--- config.mk ---
export PLATFORM = asap7
export DESIGN_NAME = serial_link_bringup_seq
export DESIGN_NICKNAME = d
export VERILOG_FILES = /design/src/rtl/serial_link_bringup_pkg.sv /design/src/rtl/serial_link_bringup_seq.sv
export SDC_FILE = /design/constraint.sdc
export NUM_CORES = 1
export LEC_CHECK = 0
export ABC_CLOCK_PERIOD_IN_PS = 760
export BUFFER_PORTS_ARGS = -buffer_cell BUFx4_ASAP7_75t_R
export CAP_MARGIN = 30
export CORE_ASPECT_RATIO = 0.7
export CORE_UTILIZATION = 35
export CORNER = WC
export CTS_CLUSTER_SIZE = 8
export DETAILED_ROUTE_END_ITERATION = 8
export HOLD_SLACK_MARGIN = 8.0
export PLACE_DENSITY = 0.63
export SLEW_MARGIN = 40
export SYNTH_ARGS = -nofsm -noshare
export SYNTH_HDL_FRONTEND = slang
export SYNTH_SLANG_ARGS = --single-unit
--- constraint.sdc ---
# times in ps, capacitances in fF
create_clock -name clk_1 -period 760 [get_ports clk_1]
set_clock_uncertainty 5 [all_clocks]
set_input_delay 76 -clock clk_1 [delete_from_list [all_inputs] [get_ports clk_1]]
set_output_delay 76 -clock clk_1 [all_outputs]
set_load 1 [all_outputs]
--- src/rtl/serial_link_bringup_pkg.sv ---
// Shared types and constants for the serial link bring-up sequencer: FSM states,
// register-bus structs, config register offsets and the per-state write table.
package serial_link_bringup_pkg;

  localparam int AddrWidth = 32;
  localparam int DataWidth = 32;
  localparam int StrbWidth = DataWidth / 8;

  // Register offsets of the link configuration space
  localparam logic [AddrWidth-1:0] SERIAL_LINK_CTRL_OFFSET                 = 32'h00;
  localparam logic [AddrWidth-1:0] SERIAL_LINK_ISOLATED_OFFSET             = 32'h04;
  localparam logic [AddrWidth-1:0] SERIAL_LINK_CHANNEL_ALLOC_TX_CFG_OFFSET = 32'h20;
  localparam logic [AddrWidth-1:0] SERIAL_LINK_CHANNEL_ALLOC_RX_CFG_OFFSET = 32'h24;

  localparam logic [DataWidth-1:0] CTRL_RST_CLKGATE = 32'h300;
  localparam logic [DataWidth-1:0] CTRL_CLK_EN      = 32'h302;
  localparam logic [DataWidth-1:0] CTRL_RST_REL     = 32'h303;
  localparam logic [DataWidth-1:0] CTRL_DEISO       = 32'h03;
  localparam logic [DataWidth-1:0] ALLOC_CFG        = 32'h3;

  typedef struct packed {
    logic [AddrWidth-1:0] addr;
    logic                 write;
    logic [DataWidth-1:0] wdata;
    logic [StrbWidth-1:0] wstrb;
    logic                 valid;
  } bringup_req_t;

  typedef struct packed {
    logic [DataWidth-1:0] rdata;
    logic                 error;
    logic                 ready;
  } bringup_rsp_t;

  typedef enum logic [3:0] {
    IDLE, WR_CTRL0, WR_CTRL1, WR_CTRL2, WR_ALLOC_TX, WR_ALLOC_RX,
    WAIT, WR_DEISO, RD_ISO, DONE, ERR
  } state_e;

  typedef struct packed {
    logic                 en;
    logic [AddrWidth-1:0] offset;
    logic [DataWidth-1:0] wdata;
  } wr_beat_t;

  // en is clear for every state that does not issue a write
  function automatic wr_beat_t write_beat(input state_e state);
    write_beat = '0;
    case (state)
      WR_CTRL0:    write_beat = '{1'b1, SERIAL_LINK_CTRL_OFFSET, CTRL_RST_CLKGATE};
      WR_CTRL1:    write_beat = '{1'b1, SERIAL_LINK_CTRL_OFFSET, CTRL_CLK_EN};
      WR_CTRL2:    write_beat = '{1'b1, SERIAL_LINK_CTRL_OFFSET, CTRL_RST_REL};
      WR_ALLOC_TX: write_beat = '{1'b1, SERIAL_LINK_CHANNEL_ALLOC_TX_CFG_OFFSET, ALLOC_CFG};
      WR_ALLOC_RX: write_beat = '{1'b1, SERIAL_LINK_CHANNEL_ALLOC_RX_CFG_OFFSET, ALLOC_CFG};
      WR_DEISO:    write_beat = '{1'b1, SERIAL_LINK_CTRL_OFFSET, CTRL_DEISO};
      default:     write_beat = '0;
    endcase
  endfunction

endpackage

--- src/rtl/serial_link_bringup_seq.sv ---
// Register-bus master that walks a serial link through its enable sequence and
// polls the isolation status; all outputs come straight from flops.
module serial_link_bringup_seq
  import serial_link_bringup_pkg::*;
#(
  parameter int  NumChannels = 1,
  parameter int  WaitCycles  = 50,
  parameter int  MaxPolls    = 1024,
  parameter type cfg_req_t   = bringup_req_t,
  parameter type cfg_rsp_t   = bringup_rsp_t
) (
  input  logic     clk_1,
  input  logic     rst_1_n,
  input  logic     start_i,
  output cfg_req_t cfg_req_o,
  input  cfg_rsp_t cfg_rsp_i,
  output logic     busy_o,
  output logic     done_o,
  output logic     error_o
);

  localparam int WaitW = $clog2(WaitCycles + 1);
  localparam int PollW = $clog2(MaxPolls + 1);
  localparam logic [WaitW-1:0] WaitLast = WaitW'(WaitCycles - 1);
  localparam logic [PollW-1:0] PollLast = PollW'(MaxPolls - 1);
  localparam logic [PollW-1:0] PollMax  = PollW'(MaxPolls);

  state_e           state_reg, state_next;
  logic [WaitW-1:0] wait_cnt_reg, wait_cnt_next;
  logic [PollW-1:0] poll_cnt_reg, poll_cnt_next;
  cfg_req_t         req_reg, req_next;
  logic             busy_reg, busy_next;
  logic             done_reg, done_next;
  logic             error_reg, error_next;
  logic             handshake;
  wr_beat_t         beat;

  assign handshake = req_reg.valid && cfg_rsp_i.ready;

  always_comb begin
    state_next    = state_reg;
    wait_cnt_next = wait_cnt_reg;
    poll_cnt_next = poll_cnt_reg;
    unique case (state_reg)
      IDLE, DONE, ERR: begin
        if (start_i) begin
          state_next    = WR_CTRL0;
          wait_cnt_next = '0;
          poll_cnt_next = '0;
        end
      end
      WR_CTRL0:    if (handshake) state_next = WR_CTRL1;
      WR_CTRL1:    if (handshake) state_next = WR_CTRL2;
      WR_CTRL2:    if (handshake) state_next = (NumChannels > 1) ? WR_ALLOC_TX : WAIT;
      WR_ALLOC_TX: if (handshake) state_next = WR_ALLOC_RX;
      WR_ALLOC_RX: if (handshake) state_next = WAIT;
      WAIT: begin
        if (wait_cnt_reg == WaitLast) state_next = WR_DEISO;
        else                          wait_cnt_next = wait_cnt_reg + WaitW'(1);
      end
      WR_DEISO:    if (handshake) state_next = RD_ISO;
      RD_ISO: begin
        // Staying in RD_ISO keeps valid high, which reissues the read back-to-back
        if (handshake) begin
          if (cfg_rsp_i.rdata == '0) begin
            state_next = DONE;
          end else begin
            if (poll_cnt_reg != PollMax) poll_cnt_next = poll_cnt_reg + PollW'(1);
            if (poll_cnt_reg >= PollLast) state_next = ERR;
          end
        end
      end
      default: state_next = IDLE;
    endcase
    if (handshake && cfg_rsp_i.error) state_next = ERR;
  end

  // Outputs are decoded from the next state so they line up with it after the flop
  always_comb begin
    req_next   = '0;
    beat       = write_beat(state_next);
    busy_next  = !(state_next inside {IDLE, DONE, ERR});
    done_next  = (state_next == DONE);
    error_next = (state_next == ERR);
    if (state_next == RD_ISO) begin
      req_next.valid = 1'b1;
      req_next.addr  = SERIAL_LINK_ISOLATED_OFFSET;
    end else if (beat.en) begin
      req_next.valid = 1'b1;
      req_next.write = 1'b1;
      req_next.addr  = beat.offset;
      req_next.wdata = beat.wdata;
      req_next.wstrb = '1;
    end
  end

  always_ff @(posedge clk_1 or posedge rst_1_n) begin
    if (rst_1_n) begin
      state_reg    <= IDLE;
      wait_cnt_reg <= '0;
      poll_cnt_reg <= '0;
      req_reg      <= '0;
      busy_reg     <= 1'b0;
      done_reg     <= 1'b0;
      error_reg    <= 1'b0;
    end else begin
      state_reg    <= state_next;
      wait_cnt_reg <= wait_cnt_next;
      poll_cnt_reg <= poll_cnt_next;
      req_reg      <= req_next;
      busy_reg     <= busy_next;
      done_reg     <= done_next;
      error_reg    <= error_next;
    end
  end

  assign cfg_req_o = req_reg;
  assign busy_o    = busy_reg;
  assign done_o    = done_reg;
  assign error_o   = error_reg;

endmodule

==> results of run 1 <==
[cells in the mapped netlist, drive strengths merged]
master	n
BUF	70
OR3	12
AO32	1
NOR2	12
AO21	17
AO221	1
OA33	1
AND5	4
AO31	1
OR5	4
NAND2	9
INV	33
AND2	10
OAI21	6
DFFASRHQN	31
OR4	10
OA211	4
AND3	11
OR2	5
NAND3	1
AND4	9
XNOR2	3
OA21	10
TIELO	1
TIEHI	1
AOI221	1
AOI21	10
[through the flow]
stage               instance area, sq um  util, %  worst slack (ps)  hold slack (ps)  power (mW)
global placement                   38.64    42.50             193.4            84.37      0.1521
finish                             39.54    43.50             178.1            34.90      0.1810
floorplan                          37.08        -             217.0            78.67      0.1394
CTS                                39.54    43.50             181.1            36.78      0.1815
global route                       39.54    43.50             164.3            36.25      0.1890
detailed placement                 38.65    42.52             188.0            84.03      0.1522
[worst max-delay path by stage]
stage / to
after floorplan: cfg_req_o[0]$_DFF_PP0_
after global placement: cfg_req_o[0]$_DFF_PP0_
after detailed placement: cfg_req_o[3]$_DFF_PP0_
after CTS: cfg_req_o[0]$_DFF_PP0_
after global routing: cfg_req_o[0]$_DFF_PP0_
final: cfg_req_o[0]$_DFF_PP0_
[layout by cell type (no fill, tap or decap), types with 2 or more instances in the layout]
cell          n
OR5x1         4
AND2x2        9
AO21x1       17
BUFx4        56
AND5x1        4
DFFASRHQNx1  31
TIELOx1      58
AOI21x1      10
OR2x2         4
TIEHIx1      31
OR4x1         7
AND3x1       10
INVx1        30
NOR2x1       11
OR3x1        12
OAI21x1       6
OR4x2         3
OA21x2       10
AND4x1        9
XNOR2x2       2
NAND2x1       9
OA211x2       4
[cells by family (layout without fill, tap and decap cells)]
| group | Yosys count | in the layout |
|---|---|---|
| other | 2 | 89 |
| flip-flops | 31 | 31 |
| AO/OA/AOI/OAI | 52 | 52 |
| buffers and inverters | 103 | 91 |
| XOR/XNOR | 3 | 3 |
| AND/OR/NAND/NOR | 87 | 87 |
[power by group through the flow]
stage               sequential [mW]  combinational, mW  clock, mW
floorplan                    0.0469             0.0925          0
global placement             0.0523             0.0997          0
detailed placement           0.0520              0.100          0
CTS                          0.0513              0.100     0.0297
global route                 0.0521              0.106     0.0310
finish                       0.0514              0.100     0.0293
[final cells by class]
type	count	area, sq um	area share, %
tap	58	1.691	4.277
multi-input combinational	142	14.58	36.87
timing repair buffer	51	5.205	13.16
tie	89	3.893	9.845
clock buffer	7	0.8894	2.249
inverter	33	1.531	3.872
sequential	31	11.75	29.72
[worst register-to-register path, delay by kind of cell, from the launching register on]
| kind | cells | stage delay, ps |
|---|---|---|
| buffers and inverters | 1 | 33 |
| AND/OR/NAND/NOR | 6 | 327 |
| flip-flops | 1 | 120 |
| AO/OA/AOI/OAI | 1 | 68 |
[layer usage]
metal  share of wire [%]  GRT usage (%)  routed length [um]
M2                    37          14.12                 255
M3                    38          9.461                 257
M4                    18          4.659                 120
M5                   7.0          2.227                  48
M6                     0              0                   0
M7                     0              0                   0
==> results by stage, run 1 <==
Outcome:
- The flow ran to the end, and the final reports show no timing, DRC or antenna violations.

Power and ir drop:
- Cell internal power was estimated by the tool at 0.1088 mW.
- The clock network fraction of design power is 16.2%.
- The leakage dissipation is 393.2 nW.
- Net switching is 39.70% of the power.
- Summed over all nets, the switching power comes to 0.07187 mW.
- In this run, flip-flops and latches consume 28.4% of the power.
- The portion of total power attributed to combinational logic is 55.4%.
- The power density normalized to cell area is 4578 mW/mm^2.
- The worst-case IR drop observed on VDD is 1.010 mV.

Place:
- The post-detailed-placement half-perimeter wirelength is 557.8 um.
- The routability congestion estimate from global placement is 0.5591.
- The post-placement cell count is 404.
- The number of buffer cells added on primary ports is 51.

Floorplan:
- The boundary pin count is 110.
- The x dimension of the die is 13.65 um.
- The height of the die is 10.16 um.
- The floorplan step defined a core boundary enclosing 90.91 sq um.
- The area of the die is 138.7 sq um.
- The placement row count is 29.
- The initial cell density of the core is 36.60%.

Synth:
- After synthesis, flip-flops and latches occupy 35.32% of the total area.
- In this run the cell area of the synthesized design comes to 33.27 sq um.
- The combinational family with the most area after synthesis is simple AND/OR/NAND/NOR gates.
- The synthesized netlist contains 38 unique library cells.
- The cell type with the highest aggregate area in the netlist is DFFASRHQNx1.
- The average size of a mapped cell is 0.1197 sq um.
- The fraction of synthesized cell area in xor and xnor cells is 1.490%.
- The arithmetic-cell share of the synthesized area counting full adders, half adders and majority gates is 0%.
- Synthesis produced a netlist whose cell count is 278.
- The share of the synthesized area in compound gates (AO/OA/AOI/OAI) is 17.09%.
- The area fraction of the dominant cell type after synthesis is 35.32%.
- The post-synthesis register bit count is 31.
- In the post-synthesis netlist, the biggest area contributors are DFFASRHQNx1 35%, BUFx2 14%, AO21x1 4.5%.
- After Yosys synthesis, and, or, nand and nor cells account for 25.24% of the synthesized area.
- For this run, the number of Yosys warnings is 1.

STA:
- Setup repair after global routing left no endpoint under its margin.
- The number of hold violations in the final report is 0.
- The number of pins with negative max-slew slack in the final report is 0.
- The final count of negative-setup-slack endpoints is 0.
- The fraction of the cycle the final worst path needs is 76.56%.
- For the final routed database, the setup TNS stands at 0 ps.
- The maximum frequency from static timing analysis is 1719 MHz.
- For the finished layout, the period the worst path requires is 581.9 ps.
- The relative slew slack is 51.64%.
- At the pin with the least slew margin, the transition time is 154.8 ps.

Worst setup path:
- The cell occurring most often along the worst timing path is OR4x2.
- The signal on the critical path passes through OR4x1, OR4x2, OR3x1, NAND3x1, AOI221x1, INVx4, OR4x2, AND3x2.
- STA classifies the critical path endpoint as a flop.
- In this run the register-to-register setup slack is 178 ps.
- The launching point of the worst reg2reg path is poll_cnt_reg[2]$_DFFE_PP0P_.
- The slowest stage cell on the critical path is DFFASRHQNx1.
- The kind of cell adding the most delay to the critical path is simple AND/OR/NAND/NOR gates.
- The worst setup path is launched from a flop.
- Together, buffers and inverters on the worst path number 1.
- The total stage count of the critical path is 8.
- The startpoint-to-endpoint class of the critical path is reg -> reg.
- The critical path's largest stage delay is 120 ps.
- The capture point of the worst reg-to-reg path is cfg_req_o[0]$_DFF_PP0_.
- The highest net fanout along the worst path is 6.
- The arrival time at the worst endpoint is 625 ps.
- The origin of the worst setup path is poll_cnt_reg[2]$_DFFE_PP0P_.
- For the worst setup path, the data required time is 803 ps.
- The number of cells on the worst reg-to-reg path is 8.

Global route:
- The global-route usage over all layers is 6.110%.
- The number of global-route vias before repair was 2336.
- The global route total overflow is 0.
- Entering global routing, the biggest net connects 32 pins.
- The first global-routing pass estimated 1080 um of wire.

Route:
- The routed via count is 2454.
- The count of TritonRoute iterations in the first routing pass is 4.
- The detailed router finished its first iteration with 53 violations.
- The antenna violation net count after detailed routing is 0.
- The wire length per cell after detailed routing is 1.657 um.
- The wire length reported by the detailed router is 681 um.
- For this run, design rule violations remaining after detail routing come to 0.
- The via-per-instance ratio is 5.971.

Clock network:
- The buffer count from post-CTS setup fixing is 0.
- The CTS tree is built.
- Clock tree synthesis selected as its root buffer the cell BUFx4.
- The sink count of the clock tree is 31.
- After clock tree synthesis, the repair step resized 0 gates.
- Hold repair after CTS inserted 0 buffers.
- The clock-pin slew on the worst setup and hold paths is 30 ps.
- The number of levels in the clock H-tree is 2.
- The largest buffer count on any clock path is 2.
- Counting the buffers created by CTS gives 5.
- Clock latency on the worst-skew pair, taken at its later pin, is 77 ps.

Job:
- The number of violations of the max-capacitance limit is 0.

Cells and area:
- The count of placed standard cells in the final layout, fillers left out is 411.
- The flip-flop count of the largest register, all copies and words added is 11.
- The number of nets at the end of the flow is 390.
- The area growth from synthesis to layout is 18.84%.
- The count of fill cells added during filler insertion is 472.
- The fraction of final layout cells sized beyond drive strength 1 is 28.05%.
- The number of antenna diodes in the final layout is 0.

Hold path:
- The worst hold path belongs to the class in -> async.
No activity file was read; power rests on OpenSTA's default activity.
==> run 2, diff against run 1 <==
ABC_AREA = 1   (was default)
ABC_CLOCK_PERIOD_IN_PS = 605   (was 760)
PLACE_DENSITY = 0.61   (was 0.63)
clock period = 605 ps   (was 760 ps; I/O delays follow)
==> results by stage, run 2 <==
Place:
- Routability-driven placement finished with a final weighted congestion of 0.5800.
- The worst-case setup slack after placement is 53.08 ps.
- The number of buffer cells added on primary ports is 51.
- The post-placement cell count is 499.
- After detailed placement, the total cell area comes to 46.99 sq um.
- The post-detailed-placement half-perimeter wirelength is 662.4 um.

Synth:
- The average size of a mapped cell is 0.1143 sq um.
- By area the synthesized netlist is led by DFFASRHQNx1 29%, NOR2x1 14%, BUFx2 12%.
- Summing the sequential cell areas from Yosys gives 28.64% of the chip area.
- The netlist area before placement is 41.03 sq um.
- The most used flip-flop cell after synthesis is DFFASRHQNx1.
- The number of distinct standard cells referenced by the synthesized netlist is 33.
- The synthesized design contains 31 register bits.
- The warning count from the yosys run is 1.
- Ranked by instance count, the synthesized netlist is headed by 67 x BUFx2, 65 x NOR2x1, 43 x NAND2x1, 36 x INVx1, 31 x DFFASRHQNx1.
- The cell type with the highest aggregate area in the netlist is DFFASRHQNx1.
- The area fraction of the dominant cell type after synthesis is 28.64%.
- The share of flip-flops with an asynchronous set or reset is 100.0%.
- The most frequently used cell type in the post-synthesis netlist is BUFx2.
- The number of standard cells after synthesis is 359.

STA:
- The fraction of the cycle the final worst path needs is 92.82%.
- The slew at the pin closest to its max-slew limit is 137.5 ps.
- The number of pins with negative max-slew slack in the final report is 0.
- The number of hold violations in the final report is 0.
- The post-layout worst setup margin is 43.47 ps.
- Static timing analysis puts the maximum clock frequency at 1781 MHz.
- The final count of negative-setup-slack endpoints is 0.
- The worst pin sits at a relative slew slack of 57.03%.
- The routed design could run at a clock period as short as 561.5 ps.
- Setup repair after global routing left no endpoint under its margin.
- The aggregate negative setup slack is 0 ps.

Floorplan:
- The core region is 115.0 sq um.
- The placement row count is 33.
- Once the floorplan was initialized, standard cells occupied 35.68% of the core.
- The area of the die is 165.2 sq um.
- In this run the horizontal extent of the chip is 14.94 um.
- The height of the die is 11.06 um.
- The boundary pin count is 110.

Cells and area:
- The flip-flop count of the largest register, all copies and words added is 11.
- The cell area after layout is 47.95 sq um.
- The count of placed standard cells in the final layout, fillers left out is 507.
- Relative to the synthesized area, the layout overhead comes to 16.88%.
- The repair_antennas step left the layout with diodes totalling 0.
- The most common cell after layout, fill and taps aside is NOR2x1.
- The fraction of final layout cells sized beyond drive strength 1 is 23.58%.
- For this run, the post-layout net count is 477.
- In the layout the commonest cells are 65 x NOR2x1, 58 x TIELOx1, 56 x BUFx4, 43 x NAND2x1, 35 x INVx1.

Clock network:
- The buffer count from post-CTS setup fixing is 0.
- The cell sitting at the root of the clock tree is a BUFx4.
- The number of clock buffers added by TritonCTS is 5.
- The sink count of the clock tree is 31.
- The count of instances resized after the clock tree is built is 0.
- In this run the deepest clock path goes through 2 buffers.
- TritonCTS built the clock tree.
- The hold buffer count at cts is 0.
- The clock tree synthesis step divided the H-tree into 2 levels.
- The worst-skew pair later-pin latency is 79 ps.
- The clock-pin slew on the worst setup and hold paths is 33 ps.

Global route:
- The global-route wire length before repair is 1252 um.
- Entering global routing, the biggest net connects 32 pins.
- Global routing consumed, over all layers together, 5.760% of the routing resources.
- The global route total overflow is 0.
- The number of global-route vias before repair was 2681.

Worst setup path:
- The worst path required time is 652 ps.
- The endpoint type of the worst setup path is a flop.
- The origin of the worst setup path is state_reg[3]$_DFF_PP0_.
- The setup check on the worst reg-to-reg path leaves a slack of 43 ps.
- The capture point of the worst reg-to-reg path is poll_cnt_reg[1]$_DFFE_PP0P_.
- By startpoint and endpoint, the worst setup path is classified as reg -> reg.
- Measured in cells, the most critical reg-to-reg path has a length of 11.
- The arrival time at the worst endpoint is 608 ps.
- The highest net fanout along the worst path is 7.
- The worst register-to-register path begins at state_reg[3]$_DFF_PP0_.
- STA classifies the critical path startpoint as a flop.

Power and ir drop:
- In this run the power density over the cells is 6549 mW/mm^2.
- The largest vdd supply drop is 2.011 mV.
- The leakage dissipation is 466.9 nW.

Route:
- Before antenna repair, the detailed router went through 5 iterations.
- The detailed router finished its first iteration with 51 violations.
- The wire length per cell after detailed routing is 1.503 um.
- The via-per-instance ratio is 5.485.
- The routed layout has 2781 vias.
- The antenna violation net count after detailed routing is 0.
- The number of DRC violations after detailed routing is 0.
- Summed over all layers, the routed wires come to 762 um.

Outcome:
- The run finished with clean final reports.

Job:
- Across the run, the number of max-cap violations was 0.

Hold path:
- The type of the tightest min-delay check is in -> async.
[run 2: power by group]
part	internal, mW	leakage, nW	total (mW)	switching (mW)
logic	0.0803	387	0.206	0.125
registers	0.0558	63.0	0.0687	0.0128
clock network	0.0219	16.9	0.0392	0.0173
[run 2: per-layer routing]
metal | wire length [um] | track usage (%)
M7 | 0 | 0
M6 | 0 | 0
M5 | 42 | 2.104
M4 | 90 | 3.145
M2 | 328 | 13.93
M3 | 301 | 9.370
[run 2: worst max-delay path by stage]
stage                             endpoint  depth (start not counted)  slack, ps
2_1_floorplan  poll_cnt_reg[7]$_DFFE_PP0P_                         11        137
3_3_place_gp   poll_cnt_reg[1]$_DFFE_PP0P_                          9         50
3_5_place_dp   poll_cnt_reg[6]$_DFFE_PP0P_                         11         53
4_1_cts        poll_cnt_reg[1]$_DFFE_PP0P_                         11         47
5_1_grt        poll_cnt_reg[6]$_DFFE_PP0P_                         11         27
6_report       poll_cnt_reg[1]$_DFFE_PP0P_                         11         43
[run 2: cell type report]
| cell class | instances | area [sq um] |
|---|---|---|
| Tie cell | 89 | 3.893 |
| Fill cell | 618 | 67.04 |
| Inverter | 47 | 2.377 |
| Clock inverter | 1 | 0.07290 |
| Multi-Input combinational cell | 208 | 21.29 |
| Tap cell | 66 | 1.925 |
| Sequential cell | 31 | 11.75 |
| Clock buffer | 7 | 0.8894 |
| Timing Repair Buffer | 58 | 5.759 |
[run 2: critical path, stage by stage, from the launching register on]
cell,delay (ps)
DFFASRHQNx1,137
INVx3,35
NAND2x1,39
OAI21x1,38
AND3x4,56
INVx2,26
OAI21x1,31
BUFx3,41
BUFx3,39
BUFx2,39
NOR2x1,16
AO21x1,27
[run 2: metrics by stage]
| stage | util (%) | hold WS [ps] | power, mW |
|---|---|---|---|
| floorplan | - | 82.31 | 0.2468 |
| global placement | 40.62 | 92.65 | 0.2723 |
| detailed placement | 40.86 | 91.66 | 0.2759 |
| CTS | 41.70 | 16.88 | 0.3152 |
| global route | 41.70 | 18.31 | 0.3291 |
| finish | 41.70 | 15.99 | 0.3141 |
[run 2: logic make-up (layout without fill, tap and decap cells)]
kind of cell	after synthesis	in the layout	share of synthesized area, %
buf+inv	118	113	19.26
xor+xnor	1	1	0.3909
other cells	2	89	0.2132
compound gates	52	52	14.39
flops	31	31	28.64
simple gates	155	155	37.10
==> run 3, diff against run 2 <==
ABC_CLOCK_PERIOD_IN_PS = 480   (was 605)
PLACE_DENSITY = 0.63   (was 0.61)
clock period = 480 ps   (was 605 ps; I/O delays follow)
==> results by stage, run 3 (synthesized netlist as in run 2, its figures left out) <==
Clock network:
- The tree is rooted in a BUFx4.
- The tree built by TritonCTS fans out to 31 sinks.
- The number of levels in the clock H-tree is 2.
- The later pin in the worst-skew pair is clocked with a latency of 79 ps.
- Clock-pin slew was measured on the worst setup and hold paths at 30 ps.
- The CTS buffer count is 5.
- The largest buffer count on any clock path is 2.
- The CTS tree is built.

Route:
- After detailed routing, the total wire length is 797 um.
- The wire length per cell after detailed routing is 1.465 um.
- For this block, the via count after detailed routing is 2866.
- Using the TritonRoute via totals, the vias-per-cell ratio works out to 5.268.
- In this run, the number of DRC markers left after iteration 0 of detailed routing was 36.
- The number of DRC violations after detailed routing is 0.
- The detail route stage leaves a number of antenna-violating nets equal to 0.
- The count of TritonRoute iterations in the first routing pass is 3.

Global route:
- The global route total overflow is 0.
- Global routing used 5.806% of the available tracks.
- The number of global-route vias before repair was 2771.
- Entering global routing, the biggest net connects 32 pins.
- The global-route wire length before repair is 1250 um.

Floorplan:
- The region available for standard cell placement spans 115.0 sq um.
- The height of the die is 11.06 um.
- The area of the die is 165.2 sq um.
- The x dimension of the die is 14.94 um.
- For this configuration, the core starts out at a cell density of 35.68%.
- 110 I/O pins were placed.
- The placement row count is 33.

Cells and area:
- Relative to the synthesized area, the layout overhead comes to 25.02%.
- The number of antenna diodes in the final layout is 0.
- The multi-input combinational cell area is 21.64 sq um.
- The number of nets at the end of the flow is 515.
- The finished cells cover 51.29 sq um.
- In the layout the commonest cells are 63 x NOR2x1, 58 x TIELOx1, 56 x BUFx4, 39 x NAND2x1, 35 x INVx1.
- Leaving out fill and tap cells, the most frequent cell in the layout is NOR2x1.
- The register with the most flip-flops in the layout has 11 of them.
- The sequential cells in the finished layout cover a total of 11.75 sq um.
- The count of fill cells added during filler insertion is 620.
- The post-route netlist has 30.75% of its cells at a drive strength greater than 1.
- Cells fill 44.61% of the core in the end.

Power and ir drop:
- Of the total power, the share spent switching nets is 47.06%.
- The largest vdd supply drop is 3.027 mV.
- In this run, the clock network consumes 10.6% of the power.
- The internal power of the cells totals 0.2351 mW.
- The portion of total power attributed to combinational logic is 71.2%.
- The power spent charging and discharging nets is 0.2095 mW.
- The share of total power dissipated in sequential elements is 18.3%.
- Summed over all cells, the static leakage comes to 529.7 nW.
- For this design the ratio of total power to cell area is 8679 mW/mm^2.

Worst setup path:
- For the worst setup path, the data arrival time is 513 ps.
- The startpoint-to-endpoint class of the critical path is reg -> reg.
- The highest net fanout along the worst path is 7.
- The capture point of the worst reg-to-reg path is wait_cnt_reg[5]$_DFFE_PP0P_.
- At the worst endpoint, the required time is 522 ps.
- The origin of the worst setup path is state_reg[0]$_DFF_PP0_.
- STA classifies the critical path endpoint as a flop.
- The worst register-to-register path has a setup slack of 9 ps.
- The number of cells on the worst reg-to-reg path is 11.
- The startpoint kind of the worst setup timing path is a flop.
- The worst register-to-register path begins at state_reg[0]$_DFF_PP0_.

STA:
- Setup violations remaining at the end of the flow were counted as 0.
- For the pin with the worst max-slew slack, the measured transition is 142.5 ps.
- The number of hold violations in the final report is 0.
- The relative slew slack is 55.48%.
- The aggregate negative setup slack is 0 ps.
- The number of pins with negative max-slew slack in the final report is 0.
- The final critical path takes up 98.16% of the cycle.
- Static timing analysis puts the maximum clock frequency at 2122 MHz.
- The clock period could shrink to 471.2 ps.
- Setup repair after global routing could not meet its margin everywhere.

Place:
- In this run the tool buffered the top-level ports with 51 buffer cells.
- The routability congestion estimate from global placement is 0.5611.
- The post-detailed-placement half-perimeter wirelength is 665.9 um.
- After detailed placement, the total cell area comes to 48.01 sq um.

Hold path:
- The min-delay analysis places its worst path in the category in -> async.

Outcome:
- The flow ran to the end, and the final reports show no timing, DRC or antenna violations.

Job:
- Max-cap violations in this run came to 0.
-- run 3: cell count changes in the layout (fill, tap and decap cells not counted) --
| cell | before | now |
|---|---|---|
| BUFx2 | 4 | 32 |
| BUFx3 | 3 | 11 |
| NAND2x1 | 43 | 39 |
| NAND2x2 | 5 | 9 |
| BUFx6f | 0 | 2 |
| NOR2x1 | 65 | 63 |
| NOR2x2 | 5 | 7 |
| INVx2 | 5 | 4 |
| INVx3 | 5 | 4 |
| INVx4 | 3 | 4 |
-- run 3: per-stage QoR --
stage | power [mW] | setup slack, ps | std cells | hold WS [ps]
after global routing | 0.4659 | -7.596 | 544 | 33.81
after detailed placement | 0.3580 | -17.66 | 512 | 88.15
after CTS | 0.4123 | -3.405 | 523 | 32.64
after floorplan | 0.3110 | 11.72 | 446 | 82.31
after global placement | 0.3562 | -8.727 | 512 | 89.14
final | 0.4452 | 8.812 | 544 | 32.99
-- run 3: how the worst max path moves through the flow --
stage,depth (start not counted),slack (ps),to
after floorplan,11,12,poll_cnt_reg[7]$_DFFE_PP0P_
after global placement,9,-9,cfg_req_o[0]$_DFF_PP0_
after detailed placement,12,-18,busy_o$_DFF_PP0_
after CTS,13,-3,busy_o$_DFF_PP0_
after global routing,10,-8,cfg_req_o[0]$_DFF_PP0_
final,11,9,wait_cnt_reg[5]$_DFFE_PP0P_
-- run 3: critical path: stages (launching register included) --
cell	delay, ps
DFFASRHQNx1	95
BUFx6f	41
NAND2x2	28
BUFx3	33
OAI21x1	27
AND3x4	52
NOR2x1	28
NOR2x2	20
BUFx3	38
NAND2x1	27
OAI21x1	22
AOI21x1	20
-- run 3: layout make-up --
type / instances / share of cell area [%]
Sequential cell: 31 / 22.91
Timing Repair Buffer: 96 / 17.14
Tap cell: 66 / 3.752
Clock buffer: 7 / 1.734
Inverter: 47 / 4.690
Multi-Input combinational cell: 208 / 42.18
Tie cell: 89 / 7.590
-- run 3: power groups by stage --
stage	Clock, mW	Sequential (mW)	Combinational, mW
2_1_floorplan	0	0.0824	0.229
3_3_place_gp	0	0.0842	0.272
3_5_place_dp	0	0.0846	0.273
4_1_cts	0.0482	0.0813	0.283
5_1_grt	0.0500	0.0823	0.334
6_report	0.0470	0.0813	0.317
-- run 3: routing by layer --
metal	track usage [%]	wire length (um)
M5	2.662	50
M3	9.837	336
M4	2.814	86
M2	13.44	323
M7	0	0
M6	0	0
-- run 3: repair_timing --
item	4_1_cts	5_1_grt
pin swaps	2	17
setup buffers	3	21
hold buffers	1	0
hold endpoints to repair	7	0
endpoints found under the setup margin	11	12
gates resized for setup	2	10
